File: config.mk
export PLATFORM = ihp-sg13g2
export DESIGN_NAME = hazard_fwd_unit
export DESIGN_NICKNAME = d
export VERILOG_FILES = /design/src/rtl/pipe_pkg.sv /design/src/rtl/hazard_fwd_unit_fwd_select.sv /design/src/rtl/hazard_fwd_unit.sv
export SDC_FILE = /design/constraint.sdc
export NUM_CORES = 1
export LEC_CHECK = 0
export BUFFER_PORTS_ARGS = -buffer_cell sg13g2_buf_4
export CAP_MARGIN = 20
export CORE_UTILIZATION = 30
export CTS_CLUSTER_SIZE = 8
export DETAILED_ROUTE_END_ITERATION = 8
export REMOVE_ABC_BUFFERS = 1
export SYNTH_ARGS = -nofsm -noshare
export SYNTH_HDL_FRONTEND = slang
export SYNTH_SLANG_ARGS = --single-unit
File: constraint.sdc
create_clock -name clk -period 2 [get_ports clk]
set_clock_uncertainty 0.15 [all_clocks]
set_input_delay 0.3 -clock clk [delete_from_list [all_inputs] [get_ports clk]]
set_output_delay 0.3 -clock clk [all_outputs]
set_load 0.01 [all_outputs]
File: src/rtl/pipe_pkg.sv
// Shared types and constants for the pipeline hazard/forwarding logic.
//   REG_W / REG_ZERO : register address width and the hard-wired zero register
//   FWD_*            : EX operand select encodings (regfile, WB data, MEM ALU result)
//   dest_slot_t      : one in-flight destination (address, write flag, load flag)
//   hz_mode_e        : pipe control mode, in priority order freeze > load-use > run
package pipe_pkg;

    localparam int unsigned REG_W = 5;
    localparam logic [REG_W-1:0] REG_ZERO = '0;

    localparam logic [1:0] FWD_RF  = 2'b00;
    localparam logic [1:0] FWD_WB  = 2'b01;
    localparam logic [1:0] FWD_MEM = 2'b10;

    typedef struct packed {
        logic [REG_W-1:0] wr_reg;
        logic             reg_write;
        logic             is_load;
    } dest_slot_t;

    typedef enum logic [1:0] {
        MODE_RUN,
        MODE_LU_STALL,
        MODE_FREEZE
    } hz_mode_e;

endpackage

File: src/rtl/hazard_fwd_unit_fwd_select.sv
// Combinational forwarding select for one EX operand.
//   src_i                    : EX-stage source register
//   mem_wr_reg_i / mem_we_i  : destination held in the MEM slot
//   wb_wr_reg_i  / wb_we_i   : destination held in the WB slot
//   sel_o                    : FWD_MEM, FWD_WB or FWD_RF
module fwd_select
    import pipe_pkg::*;
(
    input  logic [REG_W-1:0] src_i,
    input  logic [REG_W-1:0] mem_wr_reg_i,
    input  logic             mem_we_i,
    input  logic [REG_W-1:0] wb_wr_reg_i,
    input  logic             wb_we_i,
    output logic [1:0]       sel_o
);

    // MEM is checked first: it holds the most recent write to the register.
    always_comb begin
        sel_o = FWD_RF;
        if (mem_we_i && (mem_wr_reg_i != REG_ZERO) && (mem_wr_reg_i == src_i)) begin
            sel_o = FWD_MEM;
        end else if (wb_we_i && (wb_wr_reg_i != REG_ZERO) && (wb_wr_reg_i == src_i)) begin
            sel_o = FWD_WB;
        end
    end

endmodule

File: src/rtl/hazard_fwd_unit.sv
// Hazard and forwarding controller for the 5-stage pipeline.
// Tracks EX destinations through MEM and WB, drives the operand forwarding
// selects, inserts one bubble on a load-use hazard and freezes the pipe while
// data memory is busy. stall_cycles counts stalled/frozen cycles, saturating.
//   inputs : clk, reset (sync, active-high), ID sources + use flags,
//            EX sources/destination/control, mem_busy
//   outputs: pc/ifid/idex write enables, idex_bubble, fwd_a, fwd_b, stall_cycles
module hazard_fwd_unit #(
    parameter int unsigned REG_W = 5,
    parameter int unsigned CNT_W = 16
) (
    input  logic             clk,
    input  logic             reset,
    input  logic [REG_W-1:0] id_rs,
    input  logic [REG_W-1:0] id_rt,
    input  logic             id_uses_rs,
    input  logic             id_uses_rt,
    input  logic [REG_W-1:0] ex_rs,
    input  logic [REG_W-1:0] ex_rt,
    input  logic [REG_W-1:0] ex_wr_reg,
    input  logic             ex_reg_write,
    input  logic             ex_mem_read,
    input  logic             mem_busy,
    output logic             pc_write_en,
    output logic             ifid_write_en,
    output logic             idex_write_en,
    output logic             idex_bubble,
    output logic [1:0]       fwd_a,
    output logic [1:0]       fwd_b,
    output logic [CNT_W-1:0] stall_cycles
);

    import pipe_pkg::*;

    dest_slot_t       mem_q, mem_d;
    logic [REG_W-1:0] wb_wr_reg_q, wb_wr_reg_d;
    logic             wb_we_q, wb_we_d;
    logic [CNT_W-1:0] cnt_q, cnt_d;
    logic             luh;
    hz_mode_e         mode;

    assign luh = ex_mem_read && ex_reg_write && (ex_wr_reg != REG_ZERO) &&
                 ((id_uses_rs && (id_rs == ex_wr_reg)) ||
                  (id_uses_rt && (id_rt == ex_wr_reg)));

    always_comb begin
        if (mem_busy)  mode = MODE_FREEZE;
        else if (luh)  mode = MODE_LU_STALL;
        else           mode = MODE_RUN;
    end

    always_comb begin
        pc_write_en   = 1'b1;
        ifid_write_en = 1'b1;
        idex_write_en = 1'b1;
        idex_bubble   = 1'b0;
        mem_d         = mem_q;
        wb_wr_reg_d   = wb_wr_reg_q;
        wb_we_d       = wb_we_q;
        cnt_d         = cnt_q;
        if (mode != MODE_RUN && cnt_q != '1) begin
            cnt_d = cnt_q + 1'b1;
        end
        case (mode)
            MODE_FREEZE: begin
                pc_write_en   = 1'b0;
                ifid_write_en = 1'b0;
                idex_write_en = 1'b0;
            end
            MODE_LU_STALL: begin
                pc_write_en   = 1'b0;
                ifid_write_en = 1'b0;
                idex_bubble   = 1'b1;
            end
            default: ;
        endcase
        // The load itself still advances during a load-use stall; only
        // the front of the pipe is held.
        if (mode != MODE_FREEZE) begin
            mem_d.wr_reg    = ex_wr_reg;
            mem_d.reg_write = ex_reg_write;
            mem_d.is_load   = ex_mem_read;
            wb_wr_reg_d     = mem_q.wr_reg;
            wb_we_d         = mem_q.reg_write;
        end
    end

    always_ff @(posedge clk) begin
        if (reset) begin
            mem_q       <= '0;
            wb_wr_reg_q <= '0;
            wb_we_q     <= 1'b0;
            cnt_q       <= '0;
        end else begin
            mem_q       <= mem_d;
            wb_wr_reg_q <= wb_wr_reg_d;
            wb_we_q     <= wb_we_d;
            cnt_q       <= cnt_d;
        end
    end

    fwd_select u_fwd_a (
        .src_i        (ex_rs),
        .mem_wr_reg_i (mem_q.wr_reg),
        .mem_we_i     (mem_q.reg_write),
        .wb_wr_reg_i  (wb_wr_reg_q),
        .wb_we_i      (wb_we_q),
        .sel_o        (fwd_a)
    );

    fwd_select u_fwd_b (
        .src_i        (ex_rt),
        .mem_wr_reg_i (mem_q.wr_reg),
        .mem_we_i     (mem_q.reg_write),
        .wb_wr_reg_i  (wb_wr_reg_q),
        .wb_we_i      (wb_we_q),
        .sel_o        (fwd_b)
    );

    assign stall_cycles = cnt_q;

    // A load in MEM has no data yet; the load-use bubble must have
    // prevented any consumer from selecting it.
    always_ff @(posedge clk) begin
        if (!reset) begin
            assert (!(mem_q.is_load && mem_q.reg_write &&
                      (fwd_a == FWD_MEM || fwd_b == FWD_MEM)));
        end
    end

endmodule

==> results by stage, run 1 <==
Synthesis:
- The synthesized netlist devotes 7.25% of its cell area to compound gates.
- The distinct cell type count after synthesis is 27.
- The basic-gate share of the synthesized area counting and, or, nand and nor cells is 27.1%.
- The prevailing post-synth register cell is sg13g2_dfrbpq_1.
- The post-synthesis xor/xnor area fraction is 16.3%.
- The post-synthesis sequential area ratio is a little over two fifths.
- The synthesized netlist occupies a cell area of ~3200 um^2.
- The number of warnings reported in the yosys synthesis log is 1.
- By area the synthesized netlist is led by sg13g2_dfrbpq_1 43%, sg13g2_xor2_1 10%, sg13g2_nand2_1 6.6%.
- The number of cells produced by synthesis is between 200 and 250.
- The number of synthesized register bits is 28.
- The cell with the most instances after synthesis is sg13g2_nand2_1.
- The multiplexer fraction of the synthesized cell area is 2.27%.
- The top cell type by area accounts for 42.8% of the synthesized area.
- The commonest cells after synthesis are 29 x sg13g2_nand2_1, 28 x sg13g2_dfrbpq_1, 22 x sg13g2_xor2_1, 17 x sg13g2_a21oi_1, 15 x sg13g2_nor2_1.
- The biggest area contributor in the post-synthesis netlist is sg13g2_dfrbpq_1.
- The synthesized area per cell is 15.8 um^2.
- After synthesis, the largest family of logic cells by area is simple AND/OR/NAND/NOR gates.

Worst setup path:
- The worst setup path is captured at a register.
- The startpoint type of the worst setup path is a register.
- At the worst endpoint, the arrival time is approximately 1.6 ns.
- In this run the register-to-register setup slack is 0.30 ns.
- The cell family with the largest share of critical-path delay is simple AND/OR/NAND/NOR gates.
- The critical path goes through nand4_1 -> nor3_1 -> nand3b_1 -> nor4_1 -> xnor2_1 -> nor2_1.
- Data on the critical path is required at its endpoint by 1.93 ns.
- By startpoint and endpoint, the worst setup path is classified as reg -> reg.
- The count of buffering cells on the critical path with inverters included is 0.
- The largest stage delay on the critical path is 0.29 ns.
- The largest individual stage delay along the critical path comes from the cell sg13g2_nand4_1.
- Of all nets on the critical path, the largest fanout is 7.

Timing:
- Summed over all failing endpoints, the final setup total negative slack is 0 ns.
- The routed design could run at a clock period as short as 1.70 ns.
- At the pin with the least slew margin, the transition time is 0.293 ns.
- The count of endpoints failing hold in the final timing report is 0.
- Setup repair after global routing left no endpoint under its margin.
- The worst hold slack across all endpoints is 0.137 ns.
- The final count of pins violating max slew is 0.
- The worst slew margin relative to its limit is 88.3%.
- The max-fanout violation count was 0.
- Based on the critical path, the design can be clocked at up to 0.588 GHz.
- The post-route clock period utilization is 85.1%.
- The final-report setup violation count is 0.

Route:
- In this run, the number of DRC markers left after iteration 0 of detailed routing was a little over 70.
- After detailed routing, the average wire length per cell comes to 23.0 um.
- The first-pass detailed-route iteration total is 4.
- In the final routing, the length of wire on Metal2 measures 3.71 mm.
- Using the TritonRoute via totals, the vias-per-cell ratio works out to 5.40.
- The uppermost layer routed is Metal4.
- The residual DRC count is 0.
- The total number of vias is about 1600.
- The detailed-route wire length is 6.71 mm.
- In this run the remaining antenna-violating nets after routing total 0.
- In the detailed route, the total length drawn on Metal4 is ~91 um.
- In the detailed route, the total length drawn on Metal3 is 2.91 mm.

Clock network:
- The clock tree root driver cell is sg13g2_buf_4.
- The number of buffers on the longest clock path is 2.
- After clock tree synthesis, the clock-pin slew on the worst setup and hold paths is 0.05 ns.
- The number of H-tree levels is 2.
- Counting every sink on the clock net gives 28.
- The number of clock buffers added by TritonCTS is 5.
- The CTS tree is done.
- The clock latency at the later pin of the worst-skew pair is about 0.20 ns.
- The number of gates resized after cts is 0.
- The cts-stage hold buffer count is 0.
- Post-CTS timing repair inserted 0 buffers for setup.

Power:
- Summed over all cells, the static leakage comes to around 380 nW.
- The peak supply drop is between 3 and 4 mV.
- The ratio of total power to cell area is between 200 and 300 nW/um^2.

Floorplan:
- The die width is approximately 140 um.
- The area of the die is 19100 um^2.
- For this configuration, the core starts out at a cell density of a little under a third.
- The number of well taps is 0.
- The boundary pin count is 56.
- The floorplan has 26 rows.
- The core region area is 10100 um^2.
- The die is 138 um tall.

Placed design:
- The routability-driven placement congestion ratio is 0.524.
- The number of buffers added on ports is 55.
- Detailed placement ended at an HPWL of 5.64 mm.
- In this run the cell area measured after placement is 4200 um^2.

Final layout:
- The share of post-route cells with drive strength above 1 is between 20 and 25%.
- The diode insertion count for antenna repair is 0.
- Cells fill 42.3% of the core in the end.
- In the final design database the tool counted 326 nets.
- The area overhead of the layout relative to synthesis is 33.3%.
- The final cell area excluding filler cells is between 4000 and 5000 um^2.

Min path:
- The min-delay analysis places its worst path in the category in -> reg.

Global route:
- The global route total overflow is 0.
- The maximum number of pins on one net before global-route repair is 9.
- The overall global routing resource usage is 4.88%.
- The initial antenna violation count came to 0.
- The via count of the first global-routing pass is approximately 1600.
- The first global-routing pass estimated 10.5 mm of wire.

Run status:
- The flow ran to the end, and the final reports show no timing, DRC or antenna violations.

Run:
- The count of max-cap constraint violations is 0.
registers in the layout (all words and copies together) (netlist names):
| register | count |
|---|---|
| wb_wr_reg_q | 5 |
| stall_cycles | 16 |
| mem_q | 6 |
| wb_we_q | 1 |
worst min-delay path, delay by kind of cell:
| kind | cells | cell delay, ns |
|---|---|---|
| buf+inv | 1 | 0.06 |
| compound gates | 1 | 0.05 |
| simple gates | 1 | 0.04 |
final cells by class:
cell class	instances	area, um^2
inverters	10	54.4
repair buffers	65	871
tie cells	28	203
clock buffers	5	72.6
multi-input cells	156	1700
flip-flops and latches	28	1370
fillers	654	5830
path summary, 6_finish.rpt:
check	from	to	depth (start not counted)
max	stall_cycles[0]	stall_cycles[10]	6
min	ex_reg_write	mem_q[1]	3
max reg2reg	stall_cycles[0]	stall_cycles[10]	6
min reg2reg	wb_we_q	wb_we_q	2
stage by stage:
step           std cells  total power (W)  setup slack (ns)
2_1_floorplan        222         0.000850             0.391
3_5_place_dp         287         0.000925             0.285
4_1_cts              292          0.00113             0.273
6_report             292          0.00112             0.299
5_1_grt              292          0.00117             0.132
3_3_place_gp         287         0.000924             0.304
placed cells by master (no fill, tap or decap), types with 5 or more instances in the layout:
master	count
sg13g2_buf_4	60
sg13g2_nand2_1	29
sg13g2_dfrbpq_1	28
sg13g2_tiehi	28
sg13g2_xor2_1	22
sg13g2_a21oi_1	17
sg13g2_nor2_1	15
sg13g2_xnor2_1	14
sg13g2_nor4_1	10
sg13g2_inv_1	10
sg13g2_buf_1	10
sg13g2_nand3_1	8
sg13g2_nor3_1	6
sg13g2_or4_1	5
where the power goes:
part / internal (W) / switching [W]
Combinational: 0.0000703 / 0.0000611
Clock: 0.0000926 / 0.000116
Sequential: 0.000770 / 0.0000129
Total: 0.000933 / 0.000190
cell families (layout without fill, tap and decap cells):
kind of cell	count (synthesis)	in the layout
AND/OR/NAND/NOR	92	92
XOR/XNOR	36	36
flip-flops	28	28
AO/OA/AOI/OAI	24	24
buffers and inverters	18	80
multiplexers	4	4
other	1	28
layer usage:
metal	GRT usage (%)	vias to the layer above
Metal1	-	873
Metal2	12.3	685
Metal3	7.70	18
Metal4	0.0974	0
Metal5	0	-
No activity file was read; power rests on OpenSTA's default activity.
==> run 2: changes to the inputs <==
Settings changed: REMOVE_ABC_BUFFERS 1 to unset.
==> run 2 against run 1 <==
Net effect:
- total power is 0.19% higher
- non-clock buffer count stayed put
- sequential power hardly changed
- sequential share of layout area stayed put
- sequential cell count stayed put
- critical path type is now reg -> out
- die area stayed put
- hold slack better by 0.00063 ns
==> results by stage, run 2 (same netlist as run 1, synthesis figures left out) <==
Timing:
- The worst slew margin relative to its limit is 90.0% (+1.7 points).
- The post-route clock period utilization came to 84.1% (-0.99 points).
- The count of endpoints failing hold in the final timing report was 0 (unchanged).
- Setup repair after global routing left no endpoint under its margin.
- The pin slew with the least headroom to its limit is 0.251 ns (-0.0416 ns).
- The final sum of negative setup slack came to 0 ns (unchanged).
- The highest achievable clock rate came to 0.595 GHz (+1.2%).
- The max-fanout violation count is 0 (unchanged).
- The final count of pins violating max slew is 0 (unchanged).
- The final-report setup violation count was 0 (unchanged).
- The shortest period the worst path allows was 1.68 ns (-0.0198 ns).
- The worst path setup slack after routing is 0.319 ns (+0.0198 ns).

Final layout:
- The leading cell type in the layout, fill and taps excluded is sg13g2_buf_4.
- The count of non-filler cells in the finished layout came to 292 (unchanged).
- The library cells used most frequently in the layout, excluding fill and tap cells, are 60 x sg13g2_buf_4, 29 x sg13g2_nand2_1, 28 x sg13g2_dfrbpq_1, 28 x sg13g2_tiehi, 22 x sg13g2_xor2_1.
- The diode insertion count for antenna repair is 0 (unchanged).
- The final net count was 326 (unchanged).
- The area overhead of the layout relative to synthesis is 33.3% (unchanged).
- The flip-flop count of the largest register after layout was 16 (unchanged).
- The share of the core filled with cells in the final layout was 42.3% (unchanged).
- The share of post-route cells with drive strength above 1 was 21.9% (unchanged).

Clock network:
- In this run the clock root is driven by a sg13g2_buf_4.
- The cts-stage hold buffer count is 0 (unchanged).
- The number of buffers on the longest clock path is 2 (unchanged).
- The number of gates resized after cts came to 0 (unchanged).
- The number of clock sinks is 28 (unchanged).
- The CTS tree is done.
- The number of buffers inserted during clock tree synthesis came to 5 (unchanged).
- The clock slew seen by the registers of the worst setup and hold paths came to 0.05 ns (about the same).
- The number of H-tree levels is 2 (unchanged).
- The clock latency at the later pin of the worst-skew pair is 0.20 ns (about the same).
- The post-CTS setup buffer count is 0 (unchanged).

Worst setup path:
- The highest fanout seen on the critical path is 5 (-2).
- The worst setup path is launched from a register.
- The required time of the critical path is 1.55 ns (-0.38 ns).
- The data arrival at the endpoint of the critical path was 1.23 ns (-0.40 ns).
- STA classifies the critical path endpoint as an output port.
- The worst setup path is of the reg -> out kind.

Route:
- The via density per instance was 5.32 (-1.5%).
- The number of antenna-violating nets in the routed design is 0 (unchanged).
- The residual DRC count came to 0 (unchanged).
- The first-pass detailed-route iteration total was 4 (unchanged).
- The wire length on Metal2 is 4.14 mm (+12%).
- The total number of vias is 1553 (-1.5%).
- The length of routed Metal4 wiring is 64 um (-30%).
- The initial DRC count is 64 (-11%).
- The length of routed Metal3 wiring is 2.53 mm (-13%).
- The detailed-route wire length was 6.74 mm (+0.33%).
- The final routed wire length divided by cell count is 23.1 um (+0.33%).

Global route:
- The wire length of the first global-routing pass is 10.8 mm (+2.7%).
- The maximum number of pins on one net before global-route repair is 9 (unchanged).
- The global-route Metal3 utilization came to 6.64% (-1.1 points).
- The Metal4 capacity usage during global routing is 0% (-0.097 points).
- Metal2 is the most crowded layer.
- The global route total overflow is 0 (unchanged).
- The Metal2 usage is 14.3% (+2.0 points).
- The via count of the first global-routing pass is 1600 (-1.4%).
- The overall global routing resource usage is 4.99% (+0.12 points).
- The initial antenna violation count is 0 (unchanged).

Power:
- The peak supply drop is 2.00 mV (-40%).
- The static leakage power was 376 nW (-1.0%).
- The ratio of total power to cell area is 264 nW/um^2 (+0.19%).

Floorplan:
- The number of well taps came to 0 (unchanged).
- The die span in y came to 138 um (unchanged).
- The count of standard-cell rows is 26 (unchanged).
- The boundary pin count is 56 (unchanged).
- The starting density of the core is 31.7% (unchanged).
- The area of the die is 19100 um^2 (unchanged).
- The die width is 138 um (unchanged).
- The core region area is 10100 um^2 (unchanged).

Placed design:
- The number of cells after detailed placement is 287 (unchanged).
- The detailed-placement wirelength estimate is 5.61 mm (-0.43%).
- The number of buffers added on ports came to 55 (unchanged).
- The post-placement setup slack is 0.289 ns (+0.00410 ns).
- The routability-driven placement congestion ratio is 0.487 (-7.1%).

Run:
- The count of max-cap constraint violations is 0 (unchanged).

Min path:
- In this run the worst hold path is classified as in -> reg.

Run status:
- The run finished with clean final reports.
==> run 2: path summary, 6_finish.rpt <==
| path | startpoint | to | slack [ns] | cells past startpoint |
|---|---|---|---|---|
| setup reg to reg | stall_cycles[0] | stall_cycles[10] | 0.36 | 6 |
| hold reg to reg | stall_cycles[8] | stall_cycles[8] | 0.18 | 2 |
| setup / recovery | mem_q[3] | fwd_b[0] | 0.32 | 5 |
| hold / removal | mem_busy | mem_q[5] | 0.14 | 3 |
==> run 2: through the flow <==
step / power (W) / cell area (um^2) / hold WS [ns]
after detailed placement: 0.000926 / 4200 / 0.167
after global routing: 0.00117 / 4270 / 0.137
final: 0.00113 / 4270 / 0.138
after global placement: 0.000925 / 4200 / 0.158
after floorplan: 0.000859 / 3400 / 0.130
after CTS: 0.00114 / 4270 / 0.132
==> run 2: power breakdown <==
group	total (W)	internal (W)	switching, W
Combinational	0.000131	0.0000703	0.0000605
Clock	0.000212	0.0000927	0.000119
Sequential	0.000783	0.000770	0.0000133
Total	0.00113	0.000933	0.000193
==> run 2: final cells by class <==
| type | count | area (um^2) |
|---|---|---|
| repair buffers | 65 | 871 |
| flip-flops and latches | 28 | 1370 |
| clock buffers | 5 | 72.6 |
| tie cells | 28 | 203 |
| inverters | 10 | 54.4 |
| multi-input cells | 156 | 1700 |
| fillers | 668 | 5830 |
==> run 2: worst max-delay path, cell delays in order, from the launching register on <==
cell and delay, ns:
sg13g2_dfrbpq_1 0.25, sg13g2_or4_1 0.22, sg13g2_o21ai_1 0.14, sg13g2_nor4_1 0.11
sg13g2_nor4_1 0.17, sg13g2_buf_4 0.14
==> run 2: routing by layer <==
metal   share of wire (%)  vias up
Metal1                  -      868
Metal2                 61      664
Metal3                 38       21
Metal4               0.95        0
Metal5                  0        -
